This run uses the ASAP7 PDK with modified .lib files. The gates' delay, capacitance and power values were changed, so the results differ from those of the original ASAP7. The other PDK files (.lef, .gds, wire RC) are unchanged.

**src/rtl/ps2_kbd_receiver_if.sv**
```systemverilog
// CPU-side keyboard MMIO bundle: pop request in, head byte / status out.
interface ps2_kbd_receiver_if;
  logic       read_enable;
  logic [7:0] data;
  logic       ready;
  logic       overflow;

  // CPU side drives the pop request and observes the FIFO head
  modport master (output read_enable, input data, input ready, input overflow);
  // Receiver side serves the FIFO head and status flags
  modport slave  (input read_enable, output data, output ready, output overflow);
endinterface

```
**src/rtl/ps2_kbd_receiver.sv**
```systemverilog
// PS/2 keyboard receiver: synchronises the PS/2 pins, deframes 11-bit
// device-to-host frames and buffers the bytes in a show-ahead FIFO that the
// CPU pops one byte at a time.
// Optional build macro: PS2_PARITY_CHECK_EN (enables odd-parity qualification
// of frames; when undefined only start/stop bits qualify a frame).
module ps2_kbd_receiver #(
  parameter int FIFO_DEPTH     = 8,
  parameter int TIMEOUT_CYCLES = 50000
) (
  input  logic               clk,
  input  logic               rst,
  input  logic               ps2_clk,
  input  logic               ps2_data,
  ps2_kbd_receiver_if.slave  bus
);

  localparam int PTR_W = $clog2(FIFO_DEPTH);
  localparam int CNT_W = PTR_W + 1;
  localparam int TO_W  = $clog2(TIMEOUT_CYCLES + 1);

  typedef enum logic [1:0] {IDLE = 2'd0, DATA = 2'd1, PARITY = 2'd2, STOP = 2'd3} state_t;

`ifdef PS2_PARITY_CHECK_EN
  // Odd parity over data bits plus parity bit: 1 when the count of ones is odd
  function automatic logic odd_parity(input logic [8:0] v);
    return ^v;
  endfunction
`endif

  logic [1:0]       clk_sync_r, data_sync_r;
  logic             clk_prev_r;
  logic             fall_s, din_s;
  state_t           state_r, state_next_s;
  logic [2:0]       bit_cnt_r, bit_cnt_next_s;
  logic [7:0]       shift_r, shift_next_s;
  logic [TO_W-1:0]  tcnt_r;
  logic             timeout_s, frame_ok_s, push_s;
  logic [7:0]       mem_r [FIFO_DEPTH];
  logic [PTR_W-1:0] rd_ptr_r, wr_ptr_r, rd_ptr_next_s;
  logic [CNT_W-1:0] count_r, count_next_s;
  logic             full_s, pop_s, wr_en_s, drop_s;
  logic             ready_r, overflow_r;
  logic [7:0]       data_r, head_next_s;

  assign fall_s    = clk_prev_r & ~clk_sync_r[1];
  assign din_s     = data_sync_r[1];
  assign timeout_s = (tcnt_r == TO_W'(TIMEOUT_CYCLES));

  // Two-flop synchronisers for both pins plus the edge-detect history flop
  always_ff @(posedge clk or negedge rst) begin
    if (!rst) begin
      clk_sync_r  <= 2'b11;
      data_sync_r <= 2'b11;
      clk_prev_r  <= 1'b1;
    end else begin
      clk_sync_r  <= {clk_sync_r[0], ps2_clk};
      data_sync_r <= {data_sync_r[0], ps2_data};
      clk_prev_r  <= clk_sync_r[1];
    end
  end

`ifdef PS2_PARITY_CHECK_EN
  logic parity_r;
  // Capture the parity bit so the stop-bit cycle can qualify the frame
  always_ff @(posedge clk or negedge rst) begin
    if (!rst) begin
      parity_r <= 1'b0;
    end else if (fall_s && (state_r == PARITY)) begin
      parity_r <= din_s;
    end else begin
      parity_r <= parity_r;
    end
  end
  assign frame_ok_s = odd_parity({parity_r, shift_r});
`else
  assign frame_ok_s = 1'b1;
`endif

  // Frame FSM next state: steps on PS/2 falling edges, abandons on timeout
  always_comb begin
    state_next_s   = state_r;
    bit_cnt_next_s = bit_cnt_r;
    shift_next_s   = shift_r;
    push_s         = 1'b0;
    if (fall_s) begin
      case (state_r)
        IDLE: begin
          if (!din_s) begin
            state_next_s   = DATA;
            bit_cnt_next_s = 3'd0;
          end else begin
            state_next_s   = IDLE;
          end
        end
        DATA: begin
          shift_next_s   = {din_s, shift_r[7:1]};
          bit_cnt_next_s = bit_cnt_r + 3'd1;
          if (bit_cnt_r == 3'd7) begin
            state_next_s = PARITY;
          end else begin
            state_next_s = DATA;
          end
        end
        PARITY: state_next_s = STOP;
        STOP: begin
          push_s       = din_s & frame_ok_s;
          state_next_s = IDLE;
        end
        default: state_next_s = IDLE;
      endcase
    end else if (timeout_s) begin
      state_next_s = IDLE;
    end else begin
      state_next_s = state_r;
    end
  end

  // Frame FSM state, bit counter and shift register
  always_ff @(posedge clk or negedge rst) begin
    if (!rst) begin
      state_r   <= IDLE;
      bit_cnt_r <= 3'd0;
      shift_r   <= 8'h00;
    end else begin
      state_r   <= state_next_s;
      bit_cnt_r <= bit_cnt_next_s;
      shift_r   <= shift_next_s;
    end
  end

  // Inactivity counter: idles at zero, restarts on every PS/2 falling edge
  always_ff @(posedge clk or negedge rst) begin
    if (!rst) begin
      tcnt_r <= {TO_W{1'b0}};
    end else if ((state_r == IDLE) || fall_s || timeout_s) begin
      tcnt_r <= {TO_W{1'b0}};
    end else begin
      tcnt_r <= tcnt_r + TO_W'(1'b1);
    end
  end

  // FIFO control: a pop frees a slot in the same cycle, so push+pop when full is accepted
  always_comb begin
    full_s        = (count_r == CNT_W'(FIFO_DEPTH));
    pop_s         = bus.read_enable & ready_r;
    wr_en_s       = push_s & (~full_s | pop_s);
    drop_s        = push_s & full_s & ~pop_s;
    rd_ptr_next_s = pop_s ? (rd_ptr_r + PTR_W'(1'b1)) : rd_ptr_r;
    case ({wr_en_s, pop_s})
      2'b10:   count_next_s = count_r + CNT_W'(1'b1);
      2'b01:   count_next_s = count_r - CNT_W'(1'b1);
      default: count_next_s = count_r;
    endcase
    // The incoming byte becomes the head when it lands in the slot being exposed
    if (wr_en_s && (wr_ptr_r == rd_ptr_next_s)) begin
      head_next_s = shift_r;
    end else begin
      head_next_s = mem_r[rd_ptr_next_s];
    end
  end

  // FIFO storage, pointers and registered CPU-facing outputs
  always_ff @(posedge clk or negedge rst) begin
    if (!rst) begin
      for (int i = 0; i < FIFO_DEPTH; i++) mem_r[i] <= 8'h00;
      rd_ptr_r   <= {PTR_W{1'b0}};
      wr_ptr_r   <= {PTR_W{1'b0}};
      count_r    <= {CNT_W{1'b0}};
      ready_r    <= 1'b0;
      data_r     <= 8'h00;
      overflow_r <= 1'b0;
    end else begin
      if (wr_en_s) begin
        mem_r[wr_ptr_r] <= shift_r;
        wr_ptr_r        <= wr_ptr_r + PTR_W'(1'b1);
      end else begin
        wr_ptr_r        <= wr_ptr_r;
      end
      rd_ptr_r <= rd_ptr_next_s;
      count_r  <= count_next_s;
      ready_r  <= (count_next_s != {CNT_W{1'b0}});
      data_r   <= (count_next_s != {CNT_W{1'b0}}) ? head_next_s : 8'h00;
      if (drop_s) begin
        overflow_r <= 1'b1;
      end else if (pop_s) begin
        overflow_r <= 1'b0;
      end else begin
        overflow_r <= overflow_r;
      end
    end
  end

  assign bus.ready    = ready_r;
  assign bus.data     = data_r;
  assign bus.overflow = overflow_r;

endmodule

```
**src/flat_wrapper.sv**
```systemverilog
// flat-port wrapper written by rule: the top's interface ports become plain ports
module ps2_kbd_receiver_flat 
#(
  parameter int FIFO_DEPTH     = 8,
  parameter int TIMEOUT_CYCLES = 50000
)
  (clk, rst, ps2_clk, ps2_data, bus_read_enable, bus_data, bus_ready, bus_overflow);
  ps2_kbd_receiver_if bus_i ();
  input  logic clk;
  input  logic rst;
  input  logic ps2_clk;
  input  logic ps2_data;
  input wire logic [$bits(bus_i.read_enable)-1:0] bus_read_enable;
  output wire logic [$bits(bus_i.data)-1:0] bus_data;
  output wire logic [$bits(bus_i.ready)-1:0] bus_ready;
  output wire logic [$bits(bus_i.overflow)-1:0] bus_overflow;
  assign bus_i.read_enable = bus_read_enable;
  assign bus_data = bus_i.data;
  assign bus_ready = bus_i.ready;
  assign bus_overflow = bus_i.overflow;
  ps2_kbd_receiver #(.FIFO_DEPTH(FIFO_DEPTH), .TIMEOUT_CYCLES(TIMEOUT_CYCLES)) u_core (.clk(clk), .rst(rst), .ps2_clk(ps2_clk), .ps2_data(ps2_data), .bus(bus_i));
endmodule
```
**config.mk**
```make
export PLATFORM = asap7
export DESIGN_NAME = ps2_kbd_receiver_flat
export DESIGN_NICKNAME = d
export VERILOG_FILES = /design/src/rtl/ps2_kbd_receiver_if.sv /design/src/rtl/ps2_kbd_receiver.sv /design/src/flat_wrapper.sv
export SDC_FILE = /design/constraint.sdc
export NUM_CORES = 1
export LEC_CHECK = 0
export BUFFER_PORTS_ARGS = -buffer_cell BUFx4_ASAP7_75t_R
export CAP_MARGIN = 20
export CORE_ASPECT_RATIO = 1.1
export CORE_MARGIN = 0.75
export CORE_UTILIZATION = 35
export CORNER = TC
export DETAILED_ROUTE_END_ITERATION = 8
export SYNTH_ARGS = -nofsm -noshare
export SYNTH_HDL_FRONTEND = slang
export SYNTH_SLANG_ARGS = --single-unit
export TC_NLDM_LIB_FILES = /design/modified/asap7sc7p5t_AO_RVT_TT_nldm_211120.lib /design/modified/asap7sc7p5t_INVBUF_RVT_TT_nldm_220122.lib /design/modified/asap7sc7p5t_OA_RVT_TT_nldm_211120.lib /design/modified/asap7sc7p5t_SIMPLE_RVT_TT_nldm_211120.lib /design/modified/asap7sc7p5t_SEQ_RVT_TT_nldm_220123.lib
```
**constraint.sdc**
```tcl
# times in ps, capacitances in fF
create_clock -name clk -period 285 [get_ports clk]
set_input_delay 42.75 -clock clk [delete_from_list [all_inputs] [get_ports clk]]
set_output_delay 42.75 -clock clk [all_outputs]
set_load 2 [all_outputs]
```
**asap7_excerpts/config.mk**
```make
# From asap7/config.mk (excerpt)
# A value set with ?= is a default, which the design's own settings replace.
export DONT_USE_CELLS          = *x1p*_ASAP7* *xp*_ASAP7*
export DONT_USE_CELLS          += SDF* ICG*
export PLACE_DENSITY ?= 0.60
export MIN_ROUTING_LAYER       ?= M2
export MIN_CLK_ROUTING_LAYER   ?= M4
export MAX_ROUTING_LAYER       ?= M7
```
**asap7_excerpts/tech.lef**
```lef
# From asap7/lef/asap7_tech_1x_201209.lef (excerpt)
LAYER M2
  TYPE ROUTING ;
  DIRECTION HORIZONTAL ;
  WIDTH 0.018 ;
  PITCH 0.045 0.036 ;
END M2
LAYER M3
  TYPE ROUTING ;
  DIRECTION VERTICAL ;
  PITCH 0.036 ;
  WIDTH 0.018 ;
END M3
LAYER M4
  TYPE ROUTING ;
  DIRECTION HORIZONTAL ;
  PITCH 0.048 ;
  WIDTH 0.024 ;
END M4
LAYER M5
  TYPE ROUTING ;
  DIRECTION VERTICAL ;
  PITCH 0.048 ;
  WIDTH 0.024 ;
END M5
LAYER M6
  TYPE ROUTING ;
  DIRECTION HORIZONTAL ;
  PITCH 0.064 ;
  WIDTH 0.032 ;
END M6
LAYER M7
  TYPE ROUTING ;
  DIRECTION VERTICAL ;
  PITCH 0.064 ;
  WIDTH 0.032 ;
  TYPE ROUTING ;
  DIRECTION VERTICAL ;
END M7
# From asap7/lef/asap7sc7p5t_28_R_1x_220121a.lef (excerpt)
SITE asap7sc7p5t
  CLASS CORE ;
  SIZE 0.054 BY 0.270 ;
END asap7sc7p5t
```
**asap7_excerpts/setRC.tcl**
```tcl
# From asap7/setRC.tcl (excerpt)
# kohm/um and fF/um, for estimates until the routed wires are extracted.
set_layer_rc -layer M2 -resistance 4.62311E-02 -capacitance 1.84542E-01
set_layer_rc -layer M3 -resistance 3.63251E-02 -capacitance 1.53955E-01
set_layer_rc -layer M4 -resistance 2.03083E-02 -capacitance 1.89434E-01
set_layer_rc -layer M5 -resistance 1.93005E-02 -capacitance 1.71593E-01
set_layer_rc -layer M6 -resistance 1.18619E-02 -capacitance 1.76146E-01
set_layer_rc -layer M7 -resistance 1.25311E-02 -capacitance 1.47030E-01
set_wire_rc -signal -resistance 3.23151E-02 -capacitance 1.73323E-01
set_wire_rc -clock -resistance 5.13971E-02 -capacitance 1.44549E-01
```
**asap7_excerpts/modified/cells.lib**
```liberty
/* modified .lib: these are not the original PDK's values */
/* Excerpt of the modified library that the flow read. It holds, for a selection of cell families,
   the type with the most instances after synthesis (run 1). It also covers part of the worst setup
   path after layout (run 1). Some of that path's arcs have their delay table, with only the index
   points near the path's slews and loads. Where several tables fit an arc's edges, the slowest sets
   its delay; tables that set no delay on this path are left out. The other tables are samples, cut
   to their first index points. Units and nominal conditions, the same in each file, are given once.
   Other cells, attributes and tables are omitted. */
/* /design/modified/asap7sc7p5t_AO_RVT_TT_nldm_211120.lib (modified) */
library (asap7sc7p5t_AO_RVT_TT_nldm_211120) {
  delay_model : table_lookup;
  capacitive_load_unit (1,ff);
  leakage_power_unit : "1pW";
  time_unit : "1ps";
  voltage_unit : "1V";
  nom_voltage : 0.7;
  lu_table_template (delay_template_7x7_x1) {
    variable_1 : input_net_transition;
    variable_2 : total_output_net_capacitance;
  }
  cell (AO21x1_ASAP7_75t_R) {
    area : 0.08748;
    leakage_power () {
      value : 162.586;
    }
    pin (Y) {
      direction : output;
      function : "(A1 * A2) + (B)";
    }
    pin (A1) {
      direction : input;
      capacitance : 0.650549;
    }
    pin (A2) {
      direction : input;
      capacitance : 0.666923;
    }
    pin (B) {
      direction : input;
      capacitance : 0.667762;
    }
  }
  cell (AOI21x1_ASAP7_75t_R) {
    area : 0.11664;
    pin (Y) {
      direction : output;
      function : "(!A1 * !B) + (!A2 * !B)";
      timing () {
        related_pin : "B";
        timing_sense : negative_unate;
        timing_type : combinational;
        when : "(A1 * !A2)";
        cell_rise (delay_template_7x7_x1) {
          index_1 ("10, 20");
          index_2 ("0.36, 0.72");
          values ( \
            "10.8199, 12.3418", \
            "13.731, 15.6246" \
          );
        }
      }
    }
    pin (A1) {
      direction : input;
      capacitance : 1.30165;
    }
    pin (A2) {
      direction : input;
      capacitance : 1.12705;
    }
    pin (B) {
      direction : input;
      capacitance : 1.32721;
    }
  }
}
/* /design/modified/asap7sc7p5t_INVBUF_RVT_TT_nldm_220122.lib (modified) */
library (asap7sc7p5t_INVBUF_RVT_TT_nldm_211120) {
  lu_table_template (delay_template_7x7_x1) {
    variable_1 : input_net_transition;
    variable_2 : total_output_net_capacitance;
  }
  cell (BUFx2_ASAP7_75t_R) {
    area : 0.0729;
    leakage_power () {
      value : 160.983;
    }
    pin (Y) {
      direction : output;
      function : "A";
    }
    pin (A) {
      direction : input;
      capacitance : 0.454137;
    }
  }
  cell (BUFx3_ASAP7_75t_R) {
    area : 0.08748;
    pin (Y) {
      direction : output;
      function : "A";
      timing () {
        related_pin : "A";
        timing_sense : positive_unate;
        timing_type : combinational;
        cell_fall (delay_template_7x7_x1) {
          index_1 ("20, 40");
          index_2 ("2.88, 5.76, 11.52");
          values ( \
            "25.6906, 29.6512, 36.5447", \
            "32.3911, 36.483, 43.5822" \
          );
        }
      }
    }
    pin (A) {
      direction : input;
      capacitance : 0.535152;
    }
  }
  cell (INVx1_ASAP7_75t_R) {
    area : 0.04374;
    leakage_power () {
      value : 72.6455;
    }
    pin (Y) {
      direction : output;
      function : "!A";
      timing () {
        related_pin : "A";
        timing_sense : negative_unate;
        timing_type : combinational;
        cell_rise (delay_template_7x7_x1) {
          index_1 ("5, 10, 20");
          index_2 ("0.72, 1.44");
          values ( \
            "6.42365, 9.15236", \
            "8.0904, 10.8028", \
            "10.7817, 14.1998" \
          );
        }
      }
    }
    pin (A) {
      direction : input;
      capacitance : 0.632327;
    }
  }
}
/* /design/modified/asap7sc7p5t_OA_RVT_TT_nldm_211120.lib (modified) */
library (asap7sc7p5t_OA_RVT_TT_nldm_211120) {
  lu_table_template (delay_template_7x7_x1) {
    variable_1 : input_net_transition;
    variable_2 : total_output_net_capacitance;
  }
  power_lut_template (power_template_7x7_x1) {
    variable_1 : input_transition_time;
    variable_2 : total_output_net_capacitance;
  }
  cell (OA21x2_ASAP7_75t_R) {
    area : 0.10206;
    leakage_power () {
      value : 229.39;
    }
    pin (Y) {
      direction : output;
      function : "(A1 * B) + (A2 * B)";
      timing () {
        related_pin : "A1";
        timing_sense : positive_unate;
        timing_type : combinational;
        cell_rise (delay_template_7x7_x1) {
          index_1 ("5, 10");
          index_2 ("1.44, 2.88");
          values ( \
            "13.0416, 15.3219", \
            "13.982, 16.2607" \
          );
        }
      }
      internal_power () {
        related_pin : "B";
        when : "(!A1 * A2)";
        rise_power (power_template_7x7_x1) {
          index_1 ("5, 10");
          index_2 ("1.44, 2.88, 5.76");
          values ( \
            "0.152752, 0.160134, 0.167623", \
            "0.149496, 0.156655, 0.164336" \
          );
        }
      }
    }
    pin (A1) {
      direction : input;
      capacitance : 0.521403;
    }
    pin (A2) {
      direction : input;
      capacitance : 0.549798;
    }
    pin (B) {
      direction : input;
      capacitance : 0.538295;
    }
  }
}
/* /design/modified/asap7sc7p5t_SIMPLE_RVT_TT_nldm_211120.lib (modified) */
library (asap7sc7p5t_SIMPLE_RVT_TT_nldm_211120) {
  lu_table_template (delay_template_7x7_x1) {
    variable_1 : input_net_transition;
    variable_2 : total_output_net_capacitance;
  }
  power_lut_template (power_template_7x7_x1) {
    variable_1 : input_transition_time;
    variable_2 : total_output_net_capacitance;
  }
  cell (AND2x4_ASAP7_75t_R) {
    area : 0.1458;
    pin (Y) {
      direction : output;
      function : "(A * B)";
      timing () {
        related_pin : "B";
        timing_sense : positive_unate;
        timing_type : combinational;
        cell_fall (delay_template_7x7_x1) {
          index_1 ("10, 20, 40, 80");
          index_2 ("2.88, 5.76");
          values ( \
            "14.1667, 16.3431", \
            "16.7456, 18.9173", \
            "21.2366, 23.4534", \
            "27.4842, 29.9009" \
          );
        }
      }
    }
    pin (A) {
      direction : input;
      capacitance : 0.889853;
    }
    pin (B) {
      direction : input;
      capacitance : 0.858183;
    }
  }
  cell (AND3x1_ASAP7_75t_R) {
    area : 0.08748;
    leakage_power () {
      value : 90.684;
    }
    pin (Y) {
      direction : output;
      function : "(A * B * C)";
    }
    pin (A) {
      direction : input;
      capacitance : 0.513087;
    }
    pin (B) {
      direction : input;
      capacitance : 0.481123;
    }
    pin (C) {
      direction : input;
      capacitance : 0.480492;
    }
  }
  cell (FAx1_ASAP7_75t_R) {
    area : 0.20412;
    leakage_power () {
      value : 227.042;
    }
    pin (CON) {
      direction : output;
      function : "(!A * !B) + (!A * !CI) + (!B * !CI)";
      timing () {
        related_pin : "CI";
        timing_sense : negative_unate;
        timing_type : combinational;
        when : "(!A * B)";
        cell_rise (delay_template_7x7_x1) {
          index_1 ("5, 10, 20");
          index_2 ("1.44, 2.88");
          values ( \
            "19.2435, 28.2661", \
            "20.4433, 29.4734", \
            "22.8964, 31.9142" \
          );
        }
      }
    }
    pin (SN) {
      direction : output;
      function : "(A * B * !CI) + (A * !B * CI) + (!A * B * CI) + (!A * !B * !CI)";
    }
    pin (A) {
      direction : input;
      capacitance : 1.66253;
    }
    pin (B) {
      direction : input;
      capacitance : 1.81701;
    }
    pin (CI) {
      direction : input;
      capacitance : 1.35996;
    }
  }
  cell (NAND2x1_ASAP7_75t_R) {
    area : 0.08748;
    leakage_power () {
      value : 120.431;
    }
    pin (Y) {
      direction : output;
      function : "(!A) + (!B)";
      timing () {
        related_pin : "A";
        timing_sense : negative_unate;
        timing_type : combinational;
        cell_rise (delay_template_7x7_x1) {
          index_1 ("5, 10, 20");
          index_2 ("0.72, 1.44");
          values ( \
            "8.40545, 10.8065", \
            "9.79493, 12.2747", \
            "12.7581, 15.1911" \
          );
        }
      }
      internal_power () {
        related_pin : "B";
        rise_power (power_template_7x7_x1) {
          index_1 ("5, 10");
          index_2 ("0.72, 1.44, 2.88");
          values ( \
            "0.133788, 0.13911, 0.14342", \
            "0.128524, 0.132694, 0.137517" \
          );
        }
      }
    }
    pin (A) {
      direction : input;
      capacitance : 0.910968;
    }
    pin (B) {
      direction : input;
      capacitance : 0.911105;
    }
  }
  cell (NOR2x1_ASAP7_75t_R) {
    area : 0.08748;
    leakage_power () {
      value : 81.2422;
    }
    pin (Y) {
      direction : output;
      function : "(!A * !B)";
      timing () {
        related_pin : "B";
        timing_sense : negative_unate;
        timing_type : combinational;
        cell_fall (delay_template_7x7_x1) {
          index_1 ("40, 80, 160");
          index_2 ("0.72, 1.44");
          values ( \
            "11.3059, 14.4851", \
            "14.9394, 19.2108", \
            "19.9616, 25.79" \
          );
        }
      }
    }
    pin (A) {
      direction : input;
      capacitance : 1.22166;
    }
    pin (B) {
      direction : input;
      capacitance : 1.24096;
    }
  }
  cell (OR3x1_ASAP7_75t_R) {
    area : 0.08748;
    leakage_power () {
      value : 118.544;
    }
    pin (Y) {
      direction : output;
      function : "(A) + (B) + (C)";
    }
    pin (A) {
      direction : input;
      capacitance : 0.585594;
    }
    pin (B) {
      direction : input;
      capacitance : 0.547531;
    }
    pin (C) {
      direction : input;
      capacitance : 0.547815;
    }
  }
  cell (OR5x1_ASAP7_75t_R) {
    area : 0.11664;
    pin (Y) {
      direction : output;
      function : "(A) + (B) + (C) + (D) + (E)";
      timing () {
        related_pin : "D";
        timing_sense : positive_unate;
        timing_type : combinational;
        cell_fall (delay_template_7x7_x1) {
          index_1 ("10, 20, 40");
          index_2 ("1.44, 2.88, 5.76");
          values ( \
            "39.792, 45.5226, 54.9045", \
            "41.3744, 47.1247, 56.4925", \
            "44.1887, 49.9222, 59.2912" \
          );
        }
      }
    }
    pin (A) {
      direction : input;
      capacitance : 0.511494;
    }
    pin (B) {
      direction : input;
      capacitance : 0.46497;
    }
    pin (C) {
      direction : input;
      capacitance : 0.463326;
    }
    pin (D) {
      direction : input;
      capacitance : 0.46395;
    }
    pin (E) {
      direction : input;
      capacitance : 0.500885;
    }
  }
  cell (TIEHIx1_ASAP7_75t_R) {
    area : 0.04374;
    leakage_power () {
      value : 1.29771;
    }
    pin (H) {
      direction : output;
      function : "1";
    }
  }
  cell (XNOR2x1_ASAP7_75t_R) {
    area : 0.17496;
    leakage_power () {
      value : 367.11;
    }
    pin (Y) {
      direction : output;
      function : "(A * B) + (!A * !B)";
      timing () {
        related_pin : "B";
        timing_sense : negative_unate;
        timing_type : combinational;
        when : "!A";
        cell_rise (delay_template_7x7_x1) {
          index_1 ("5, 10, 20");
          index_2 ("1.44, 2.88, 5.76");
          values ( \
            "13.4283, 19.2719, 30.806", \
            "14.8611, 20.7291, 32.2798", \
            "17.6117, 23.4769, 35.0855" \
          );
        }
      }
    }
    pin (A) {
      direction : input;
      capacitance : 1.85386;
    }
    pin (B) {
      direction : input;
      capacitance : 1.84995;
    }
  }
}
/* /design/modified/asap7sc7p5t_SEQ_RVT_TT_nldm_220123.lib (modified) */
library (asap7sc7p5t_SEQ_RVT_TT_nldm_220123) {
  lu_table_template (delay_template_7x7) {
    variable_1 : input_net_transition;
    variable_2 : total_output_net_capacitance;
  }
  power_lut_template (passive_power_template_7x1) {
    variable_1 : input_transition_time;
  }
  cell (DFFASRHQNx1_ASAP7_75t_R) {
    area : 0.37908;
    leakage_power () {
      value : 481.887;
    }
    pin (QN) {
      direction : output;
      function : "IQN";
      timing () {
        related_pin : "CLK";
        timing_sense : non_unate;
        timing_type : rising_edge;
        cell_fall (delay_template_7x7) {
          index_1 ("10, 20");
          index_2 ("0.72, 1.44");
          values ( \
            "48.0847, 53.2735", \
            "51.0728, 56.263" \
          );
        }
      }
    }
    pin (CLK) {
      direction : input;
      capacitance : 0.462899;
      internal_power () {
        when : "(!D * !RESETN * !SETN * !QN)";
        rise_power (passive_power_template_7x1) {
          index_1 ("5, 10, 20");
          values ( \
            "0.261674, 0.258826, 0.254043" \
          );
        }
      }
    }
    pin (D) {
      direction : input;
      capacitance : 0.561679;
    }
    pin (RESETN) {
      direction : input;
      capacitance : 0.73979;
    }
    pin (SETN) {
      direction : input;
      capacitance : 1.07945;
    }
    ff (IQN,IQNN) {
      clear : "!SETN";
      clocked_on : "CLK";
      next_state : "!D";
      preset : "!RESETN";
    }
  }
}
```
The following results are with the modified .lib, not the original.
Use of the excerpt's cells after synthesis (run 1)
Cells by type
  DFFASRHQNx1: count 118, total area 44.731 um2
  OA21x2: count 108, total area 11.022 um2
  NAND2x1: count 94, total area 8.223 um2
  BUFx2: count 35, total area 2.552 um2
  INVx1: count 34, total area 1.487 um2
  OR3x1: count 22, total area 1.925 um2
  AO21x1: count 20, total area 1.750 um2
  AND3x1: count 18, total area 1.575 um2
  AOI21x1: count 10, total area 1.166 um2
  NOR2x1: count 8, total area 0.700 um2
  XNOR2x1: count 5, total area 0.875 um2
  OR5x1: count 3, total area 0.350 um2
  BUFx3: count 2, total area 0.175 um2
  FAx1: count 1, total area 0.204 um2
  AND2x4: count 1, total area 0.146 um2
  TIEHIx1: count 1, total area 0.044 um2
  other types (17): count 86, total area 11.941 um2
  total: count 566, total area 88.865 um2

Worst setup path after layout (run 1), arc by arc
Loads are pin plus wire capacitance. Wire resistance can move a delay away from a plain table lookup.
Launch
  path type: reg2reg
  clock arrival at the launching flip-flop: 85.0 ps
Arcs
  DFFASRHQNx1: timing arc CLK -> QN, edges rise -> fall, wire delay to the input 0.0 ps, slew at the input 14.3 ps, output load 1.42 fF, arc delay 54.4 ps, arrival at the output 139.4 ps
  OR5x1: timing arc D -> Y, edges fall -> fall, wire delay to the input 0.1 ps, slew at the input 24.4 ps, output load 2.90 fF, arc delay 47.3 ps, arrival at the output 186.9 ps
  AND2x4: timing arc B -> Y, edges fall -> fall, wire delay to the input 1.0 ps, slew at the input 26.2 ps, output load 2.21 fF, arc delay 17.6 ps, arrival at the output 205.5 ps
  FAx1: timing arc CI -> CON, edges fall -> rise, wire delay to the input 0.2 ps, slew at the input 6.3 ps, output load 2.17 fF, arc delay 24.1 ps, arrival at the output 229.7 ps
  NOR2x1: timing arc B -> Y, edges rise -> fall, wire delay to the input 0.1 ps, slew at the input 45.8 ps, output load 0.80 fF, arc delay 12.2 ps, arrival at the output 242.1 ps
  AO22x2: timing arc B2 -> Y, edges fall -> fall, wire delay to the input 0.1 ps, slew at the input 12.2 ps, output load 1.93 fF, arc delay 30.0 ps, arrival at the output 272.1 ps
  XNOR2x1: timing arc B -> Y, edges fall -> rise, wire delay to the input 0.2 ps, slew at the input 14.3 ps, output load 1.65 fF, arc delay 16.9 ps, arrival at the output 289.1 ps
  AOI211x1: timing arc B -> Y, edges rise -> fall, wire delay to the input 0.1 ps, slew at the input 22.8 ps, output load 1.87 fF, arc delay 19.0 ps, arrival at the output 308.2 ps
  BUFx3: timing arc A -> Y, edges fall -> fall, wire delay to the input 0.2 ps, slew at the input 37.0 ps, output load 5.58 fF, arc delay 35.0 ps, arrival at the output 343.4 ps
  AOI21x1: timing arc B -> Y, edges fall -> rise, wire delay to the input 0.5 ps, slew at the input 19.3 ps, output load 0.66 fF, arc delay 15.1 ps, arrival at the output 359.0 ps
At the end point
  data arrival time: 359.0 ps
  required time: 348.9 ps
  path slack: -10.1 ps

The following results are with the modified .lib, not the original.
==> impl_results.md, run 1 <==
- Status: finished, violations left
- Failing checks: setup timing
- Dpl hpwl: between 1 and 1.5 mm
- Area grow syn2layout: 19.00%
- DR vias: around 5700
- Die Ht: ~18 um
- Xor/xnor share of the synthesized area: roughly 2.4%
- Cell taking the most area after synthesis: DFFASRHQNx1
- Rel. slew slack: ~59%
- Ys async rst share: between 90% and 100%
- Deepest clock path buffer count: 2
- Footprint of the multi-input gates: 38.84 um^2
- Global-route usage over all layers: 6.893%
- Post-synthesis simple-gate area fraction: around 17%
- Final Critical Period: around 300 ps
- Crit share post-route: 103.5%
- #FFs+latches synth: roughly 120
- Ys flop type: DFFASRHQNx1
- Place WS: -10.27 ps
- I/O pin count: 15
- Final setup vio count: 9
- Number of port buffers: 14
- Critical path class: reg2reg
- Hold path cells: 4
- Crit-path cells: OR5x1, AND2x4, FAx1, NOR2x1, AO22x2, XNOR2x1, AOI211x1, BUFx3, AOI21x1
- Post-synthesis sequential area ratio: roughly half
- Reg-to-Reg Start: u_core.state_r[1]
- Cells on worst reg2reg path: 9
- Critical path launch point type: register
- Avg WL per Cell: 1.855 um
- Setup TNS Final: -64.49 ps
- PwrDens: between 10000 and 15000 nW/um^2
- Root buffer cell: BUFx4
- Ys Warns: 1
- CP max FO: 4
- Clock tree from TritonCTS: built
- Global-route wire length before repair: between 2 and 3 mm
- Share of cells above drive strength 1: a little under two fifths
- RD Place Congestion: ~0.54
- Diodes inserted: 0
- Final setup skew: 6.961 ps
- Synth Cell Area: ~90 um^2
- R2R Path End: u_core.bus.data[1]
- Die area: approximately 300 um^2
- Vias in the first global route: ~5400
- Setup repair after global routing missed its margin: yes
- Post-route cell area: 105.7 um^2
- Core ar.: between 200 and 250 um^2
- Drc violations: 0
- Syn avg cell area: approximately 0.16 um^2
- Routed WL: approximately 1.6 mm
- Largest family of logic cells by synthesized area: compound AO/OA/AOI/OAI gates
- Net total in the final layout: between 700 and 800
- Slew at the pin with the worst max-slew slack: approximately 130 ps
- Min-Delay Endpoint: u_core.bus.overflow
- Fill cells: around 1200
- Post-synthesis compound-gate area fraction: between 20% and 30%
- Worst Slack Setup Final: -10.10 ps
- Mapped Cells: roughly 570
- Register area: between 40 and 50 um^2
- Hold Path Origin: bus_read_enable
- Total grt overflow: 0
- Synth top area share: 50.34%
- Adder-Cell Fraction of Synth Area: 0.2297%
- Max incr delay on CP: 54 ps
- Slowest CP cell: DFFASRHQNx1
- Leakage power: roughly 0.11 uW
- Largest net degree at the start of global routing: 39
- DRT iter0 DRCs: 102
- Cell variety after synth: 33
- Critical path endpoint category: register
- Insertion delay to the later sink of the worst-skew pair: about 85 ps
- DRT Pass-1 Iters: 3
- Max Freq: 3389 MHz
- Reg2reg setup slack: -10 ps
- Vias per cell: around 6.6
- # H-tree levels: 4
- Number of nets with antenna violations after routing: 0
- Initial Util: a little over a third
- Worst vdd ir: 5949 uV
- Sinks on Clock Net: between 100 and 150
- Crit path arrival time: 359 ps
- Total clock buffers created by CTS: 17
- Reg clk slew, reported paths: roughly 14 ps
- HP Class: in2reg
- Final Hold Fails: 0
- Synth area leaders: DFFASRHQNx1, OA21x2, NAND2x1
- Crit path required time: between 300 and 400 ps
- Chip width: ~17 um
- Final Total Pwr: around 1600 uW
- Std cell rows: between 60 and 70
- Final Max Slew Viols: 0
- Most frequent cells in the layout: DFFASRHQNx1, TIEHIx1, OA21x2
- Max-Cap Viols: 0
- Dpl cell area: between 100 and 150 um^2
[power by group]
part	switching, uW	internal [uW]	leakage, uW	total [uW]
logic	394	294	0.0702	689
registers	40.2	456	0.0337	497
clock network	193	193	0.00771	387
total	628	944	0.112	1570
[worst max-delay path by stage]
stage,to,from,slack [ps],cells after the start
after global placement,u_core.bus.data[5],u_core.clk_sync_r[1],-5,10
final,u_core.bus.data[1],u_core.state_r[1],-10,9
after CTS,u_core.bus.data[1],u_core.data_sync_r[1],-5,9
after detailed placement,u_core.bus.data[4],u_core.clk_sync_r[1],-10,10
after floorplan,u_core.bus.data[0],u_core.state_r[0],-23,10
after global routing,u_core.bus.data[7],u_core.state_r[1],-23,9
[what timing repair did]
item | in CTS | in global routing
gates cloned | 1 | 0
setup buffers | 1 | 0
hold endpoints to repair | 30 | 7
hold buffers | 6 | 3
pin swaps | 2 | 0
resized for setup | 1 | 1
setup endpoints to repair | 8 | 42
[registers in the layout, summed over array words and instances (netlist names), 2 cells and up]
| name | flops |
|---|---|
| u_core.wr_ptr_r | 3 |
| u_core.mem_r | 64 |
| u_core.shift_r | 8 |
| u_core.bit_cnt_r | 3 |
| u_core.rd_ptr_r | 3 |
| u_core.count_r | 4 |
| u_core.clk_sync_r | 2 |
| u_core.state_r | 2 |
| u_core.bus.data | 8 |
| u_core.data_sync_r | 2 |
| u_core.tcnt_r | 16 |
[routing by layer]
layer | global-route usage, % | vias up | routed length (um)
M1 | - | 2124 | -
M2 | 15.75 | 3348 | 637
M3 | 14.70 | 209 | 857
M4 | 1.802 | 14 | 98
M5 | 1.303 | 0 | 15
M6 | 0 | 0 | 0
M7 | 0 | - | 0
[Yosys cell counts, types with 3 or more instances]
cell type,n
BUFx6f,3
INVx1,34
NOR2x1,8
XOR2x2,4
OA211x2,18
OR4x1,3
OR3x1,22
AOI21x1,10
AO21x1,20
XNOR2x1,5
NAND2x1,94
BUFx2,35
OR2x2,7
XNOR2x2,4
AO211x2,16
OA21x2,108
AND4x1,5
OAI21x1,7
OR5x1,3
DFFASRHQNx1,118
AND3x1,18
AND2x2,7
INVx2,3
[per-stage QoR]
step	utilization (%)	instances	hold slack (ps)
3_3_place_gp	40.12	824	41.94
5_1_grt	42.31	867	4.633
2_1_floorplan	-	683	19.02
3_5_place_dp	40.12	824	42.32
6_report	42.31	867	8.799
4_1_cts	42.22	864	1.087
[layout make-up]
type,instances,share of cell area (%)
tie cells,118,4.881
clock inverters,9,0.5791
inverters,39,1.737
well taps,122,3.364
flip-flops and latches,118,42.30
repair buffers,71,6.604
clock buffers,23,3.805
multi-input cells,367,36.73
[cells by family after synthesis]
logic type	count (synthesis)
AOI/OAI and AO/OA	184
xor gates and xnor gates	13
adders and majority gates	1
buffers and inverters	80
DFF	118
other	1
and+or+nand+nor	169
[critical path: cells and delay by family (launching register included)]
kind	cells	cell delay [ps]
buffers and inverters	1	35
AND/OR/NAND/NOR	3	77
XOR/XNOR	1	17
adder cells (fa/ha/maj)	1	24
AO/OA/AOI/OAI	3	64
flip-flops	1	54
Note: power is estimated with default switching activity, not from simulation.
==> run 2: changes to the inputs <==
--- a/config.mk
+++ b/config.mk
@@ -7,7 +7,7 @@
 export LEC_CHECK = 0
 export BUFFER_PORTS_ARGS = -buffer_cell BUFx4_ASAP7_75t_R
 export CAP_MARGIN = 20
-export CORE_ASPECT_RATIO = 1.1
+export CORE_ASPECT_RATIO = 1.5
 export CORE_MARGIN = 0.75
 export CORE_UTILIZATION = 35
 export CORNER = TC
The following results are with the modified .lib, not the original.
==> impl_results.md, run 2 (same netlist as run 1, synthesis figures left out) <==
- I/O pin count: 15 (unchanged)
- Most frequent cells in the layout: DFFASRHQNx1, TIEHIx1, OA21x2
- Final setup skew: 5.992 ps (-0.9693 ps)
- Clock tree from TritonCTS: built
- Die area: 304.9 um^2 (+0.31%)
- Number of port buffers: 14 (unchanged)
- Worst Slack Setup Final: -11.84 ps (-1.742 ps)
- # H-tree levels: 4 (unchanged)
- Leakage power: 0.1110 uW (-0.57%)
- Initial Util: 35.27% (-0.29 points)
- Reg clk slew, reported paths: 14 ps (about the same)
- Drc violations: 0 (unchanged)
- Critical path launch point type: register
- Max Freq: 3369 MHz (-0.59%)
- Insertion delay to the later sink of the worst-skew pair: 85 ps (about the same)
- Deepest clock path buffer count: 2 (unchanged)
- Post-route cell area: 105.9 um^2 (+0.14%)
- Slowest CP cell: DFFASRHQNx1
- CP startpoint: u_core.clk_sync_r[1]
- PwrDens: 14780 nW/um^2 (-0.58%)
- Failing checks: setup timing
- Largest net degree at the start of global routing: 36 (-7.7%)
- Crit path arrival time: 362 ps (+3 ps)
- Routed WL: 1.653 mm (+2.8%)
- Diodes inserted: 0 (unchanged)
- Worst vdd ir: 5128 uV (-14%)
- Critical path endpoint category: register
- Setup repair after global routing missed its margin: yes
- Slew at the pin with the worst max-slew slack: 150.3 ps (+18.00 ps)
- Dpl hpwl: 1.150 mm (+2.4%)
- DRT iter0 DRCs: 113 (+11%)
- Cells after DPL: 844 (+2.4%)
- Max reg flops: 64 (unchanged)
- Final setup vio count: 8 (-1)
- Reg-to-Reg Start: u_core.clk_sync_r[1]
- Number of nets with antenna violations after routing: 0 (unchanged)
- Max incr delay on CP: 52 ps (-3 ps)
- Core ar.: 251.9 um^2 (+0.81%)
- Rel. slew slack: 53.02% (-5.6 points)
- Cell Count, Final, Fillers Out: 882 (+1.7%)
- Root buffer cell: BUFx4
- Net total in the final layout: 732 (-0.81%)
- Dpl cell area: 100.9 um^2 (+0.64%)
- Place WS: -12.06 ps (-1.786 ps)
- Final Max Slew Viols: 0 (unchanged)
- R2R Path End: u_core.bus.data[5]
- Post-CTS sizing: 0 (-1)
- Crit path required time: 350 ps (about the same)
- Die Ht: 21.02 um (+15%)
- Largest Register: u_core.mem_r
- RD Place Congestion: 0.5435 (about the same)
- Global-route wire length before repair: 2.704 mm (-0.52%)
- Critical path class: reg2reg
- Cells on worst reg2reg path: 10 (+1)
- Fill cells: 1183 (-0.84%)
- Avg WL per Cell: 1.874 um (+1.1%)
- Total clock buffers created by CTS: 17 (unchanged)
- Vias per cell: 6.372 (-3.0%)
- Status: finished, violations left
- Vias in the first global route: 5343 (-1.4%)
- HP Class: in2reg
- DR vias: 5620 (-1.3%)
- Final Critical Period: 296.8 ps (+1.742 ps)
- Area grow syn2layout: 19.16%
- WHS: 6.640 ps (-2.159 ps)
- Critical path endpoint: u_core.bus.data[5]
- Final Total Pwr: 1565 uW (-0.44%)
- DRT Pass-1 Iters: 2 (-1)
- Reg2reg setup slack: -12 ps (-2 ps)
- Crit share post-route: 104.2% (+0.61 points)
- Top flop regs: u_core.mem_r x64, u_core.tcnt_r x16
- Final Hold Fails: 0 (unchanged)
- Setup bufs post-CTS: 0 (-1)
- Std cell rows: 72 (+18%)
- Share of cells above drive strength 1: 36.31% (-0.73 points)
- Global-route usage over all layers: 7.052% (+0.16 points)
- Crit-path cells: INVx2, OR5x1, AND2x4, FAx1, NOR2x1, AO22x2, XNOR2x1, AOI211x1, BUFx6f, AOI21x1
- Total grt overflow: 0 (unchanged)
- CP max FO: 9 (+5)
- Max-Cap Viols: 0 (unchanged)
- Chip width: 14.51 um (-13%)
- Sinks on Clock Net: 118 (unchanged)
[run 2: cell types whose count changed in the layout (fill, tap and decap cells not counted), sizes merged]
cell  before  now
BUF       94   86
INV       48   49
[run 2: worst max-delay path, delay by kind of cell, from the launching register on]
family	cells	cell delay, ps
and+or+nand+nor	3	73
AOI/OAI and AO/OA	3	65
DFF	1	52
buffers and inverters	2	40
adders and majority gates	1	24
xor gates and xnor gates	1	19
[run 2: worst min-delay path by stage]
stage                                    start                     to  slack [ps]  cells after the start
after floorplan                            rst      u_core.clk_prev_r          19                      0
after global placement    u_core.clk_sync_r[0]   u_core.clk_sync_r[1]          43                      1
after detailed placement  u_core.clk_sync_r[0]   u_core.clk_sync_r[1]          42                      1
after CTS                                  rst       u_core.mem_r[10]           2                      2
after global routing                  ps2_data  u_core.data_sync_r[0]         0.8                      3
final                                  ps2_clk   u_core.clk_sync_r[0]           7                      3
[run 2: cell type report]
| class | count | area (um^2) | area share [%] |
|---|---|---|---|
| inverters | 39 | 1.837 | 1.735 |
| repair buffers | 65 | 6.663 | 6.292 |
| clock buffers | 21 | 3.805 | 3.594 |
| well taps | 144 | 4.199 | 3.965 |
| flip-flops and latches | 118 | 44.73 | 42.24 |
| multi-input cells | 367 | 38.83 | 36.67 |
| clock inverters | 10 | 0.6707 | 0.6333 |
| tie cells | 118 | 5.161 | 4.874 |
[run 2: through the flow]
step / utilization, % / setup TNS [ps]
final: 42.03 / -75.20
after global routing: 42.03 / -256.1
after CTS: 42.00 / -65.08
after detailed placement: 40.05 / -80.21
after global placement: 40.05 / -23.18
after floorplan: - / -195.8
[run 2: what timing repair did]
action                                  CTS  global route
hold endpoints to repair                 30             3
endpoints found under the setup margin    8            28
hold buffers                              6             1
[run 2: metal layers]
layer  global-route usage, %  vias up  wire length [um]
M1                         -     2108                 -
M2                     14.05     3341               593
M3                     16.35      153               965
M4                     1.761       18                70
M5                     1.874        0                23
M6                         0        0                 0
M7                         0        -                 0
[run 2: power by group]
| group | switching (uW) | total (uW) | internal (uW) |
|---|---|---|---|
| Sequential | 39.4 | 496 | 456 |
| Clock | 195 | 382 | 186 |
| Combinational | 395 | 688 | 293 |
| Total | 629 | 1570 | 936 |
==> run 3: changes to the inputs <==
--- a/config.mk
+++ b/config.mk
@@ -5,7 +5,7 @@
 export SDC_FILE = /design/constraint.sdc
 export NUM_CORES = 1
 export LEC_CHECK = 0
-export BUFFER_PORTS_ARGS = -buffer_cell BUFx4_ASAP7_75t_R
+export BUFFER_PORTS_ARGS = -buffer_cell BUFx2_ASAP7_75t_R
 export CAP_MARGIN = 20
 export CORE_ASPECT_RATIO = 1.5
 export CORE_MARGIN = 0.75
The following results are with the modified .lib, not the original.
==> impl_results.md, run 3 (same netlist as run 1, synthesis figures left out) <==
- Status: finished, violations left
- Failing checks: setup timing
- DRT iter0 DRCs: 72 (-36%)
- Min-Delay Endpoint: u_core.clk_sync_r[0]
- Slew at the pin with the worst max-slew slack: 118.0 ps (-32.36 ps)
- Crit path required time: 350 ps (about the same)
- # H-tree levels: 4 (unchanged)
- I/O pin count: 15 (unchanged)
- Area grow syn2layout: 19.54%
- Cell Count, Final, Fillers Out: 890 (+0.91%)
- Final Critical Period: 292.0 ps (-4.880 ps)
- Sinks on Clock Net: 118 (unchanged)
- Leakage power: 0.1111 uW (about the same)
- Critical path launch point type: register
- Top flop regs: u_core.mem_r x64, u_core.tcnt_r x16
- Clock tree from TritonCTS: built
- Global-route wire length before repair: 2.760 mm (+2.1%)
- Die Ht: 21.02 um (unchanged)
- Total clock buffers created by CTS: 17 (unchanged)
- Critical path endpoint category: register
- Footprint of the multi-input gates: 38.83 um^2 (unchanged)
- Max-Cap Viols: 0 (unchanged)
- Crit path arrival time: 357 ps (-4 ps)
- Std cell rows: 72 (unchanged)
- Rel. slew slack: 63.13% (+10 points)
- Final setup vio count: 8 (unchanged)
- Total grt overflow: 0 (unchanged)
- Register area: 44.73 um^2 (unchanged)
- Number of port buffers: 14 (unchanged)
- Reg clk slew, reported paths: 14 ps (about the same)
- Place WS: -8.567 ps (+3.493 ps)
- Crit share post-route: 102.4% (-1.7 points)
- Avg WL per Cell: 1.912 um (+2.0%)
- Vias per cell: 6.419 (+0.74%)
- R2R Path End: u_core.bus.data[7]
- Root buffer cell: BUFx4
- Chip width: 14.51 um (unchanged)
- PwrDens: 14840 nW/um^2 (+0.38%)
- Worst Slack Setup Final: -6.962 ps (+4.880 ps)
- Most frequent cells in the layout: DFFASRHQNx1, TIEHIx1, OA21x2
- DRT Pass-1 Iters: 3 (+1)
- Largest Register: u_core.mem_r
- RD Place Congestion: 0.5357 (-1.4%)
- Global-route usage over all layers: 7.179% (+0.13 points)
- Final setup skew: 5.504 ps (-0.4878 ps)
- Max Freq: 3425 MHz (+1.7%)
- Setup repair after global routing missed its margin: yes
- Hold path cells: 4 (+1)
- Deepest clock path buffer count: 2 (unchanged)
- Share of cells above drive strength 1: 37.00% (+0.68 points)
- Dpl hpwl: 1.165 mm (+1.3%)
- Vias in the first global route: 5506 (+3.1%)
- Cells after DPL: 843 (-0.12%)
- Final Max Slew Viols: 0 (unchanged)
- Diodes inserted: 0 (unchanged)
- Final Hold Fails: 0 (unchanged)
- Max reg flops: 64 (unchanged)
- Drc violations: 0 (unchanged)
- CP max FO: 4 (-5)
- Initial Util: 35.27% (unchanged)
- Cells on worst reg2reg path: 9 (-1)
- Reg2reg setup slack: -7 ps (+5 ps)
- Number of nets with antenna violations after routing: 0 (unchanged)
- Critical path class: reg2reg
- DR vias: 5713 (+1.7%)
- Insertion delay to the later sink of the worst-skew pair: 84 ps (about the same)
- Die area: 304.9 um^2 (unchanged)
- Hold Path Origin: ps2_clk
- Worst vdd ir: 5845 uV (+14%)
- Routed WL: 1.702 mm (+3.0%)
- Reg-to-Reg Start: u_core.data_sync_r[1]
- Largest net degree at the start of global routing: 38 (+5.6%)
- Core ar.: 251.9 um^2 (unchanged)
- Net total in the final layout: 740 (+1.1%)
- Fill cells: 1217 (+2.9%)
- HP Class: in2reg
## run 3: worst max-delay path by stage
stage                     startpoint                 end  slack [ps]  cells past startpoint
4_1_cts        u_core.data_sync_r[1]  u_core.bus.data[7]          -5                      9
5_1_grt        u_core.data_sync_r[1]  u_core.bus.data[7]         -15                      9
2_1_floorplan      u_core.state_r[0]  u_core.bus.data[0]         -23                     10
3_3_place_gp    u_core.clk_sync_r[1]  u_core.bus.data[4]          -3                     10
6_report       u_core.data_sync_r[1]  u_core.bus.data[7]          -7                      9
3_5_place_dp    u_core.clk_sync_r[1]  u_core.bus.data[5]          -9                     10
## run 3: final cells by class
class | count | share of cell area (%)
clock buffers | 23 | 3.816
clock inverters | 8 | 0.5353
inverters | 39 | 1.729
multi-input cells | 367 | 36.55
flip-flops and latches | 118 | 42.11
well taps | 144 | 3.953
tie cells | 118 | 4.859
repair buffers | 73 | 6.451
## run 3: timing repair
item | in CTS | in global routing
endpoints found under the hold margin | 24 | 0
setup buffers | 2 | 2
pin swaps | 3 | 1
hold buffers | 11 | 0
setup endpoints to repair | 8 | 11
gates resized for setup | 1 | 0
cloned | 1 | 0
## run 3: power breakdown
group / internal (uW) / switching (uW)
Combinational: 290 / 400
Sequential: 456 / 39.9
Clock: 193 / 196
## run 3: stage by stage
stage	setup TNS (ps)	hold slack [ps]	area, um^2	utilization (%)	power [uW]
6_report	-30.20	16.34	106.2	42.16	1576
5_1_grt	-108.9	11.79	106.2	42.16	1639
4_1_cts	-29.42	12.41	106.1	42.09	1583
3_5_place_dp	-56.46	42.39	100.4	39.84	1186
3_3_place_gp	-20.64	43.49	100.4	39.84	1176
2_1_floorplan	-195.8	19.02	94.36	-	1038
## run 3: per-layer routing
| layer | track usage, % | wire [um] |
|---|---|---|
| M3 | 16.83 | 992 |
| M6 | 0 | 0 |
| M2 | 14.00 | 594 |
| M4 | 1.813 | 87 |
| M5 | 1.982 | 28 |
| M7 | 0 | 0 |
## run 3: worst max-delay path, stage by stage, from the launching register on
cell	delay [ps]
DFFASRHQNx1	55
OR5x1	46
AND2x4	17
FAx1	23
NOR2x1	12
AO22x2	30
XNOR2x1	19
AOI211x1	19
BUFx3	35
AOI21x1	16
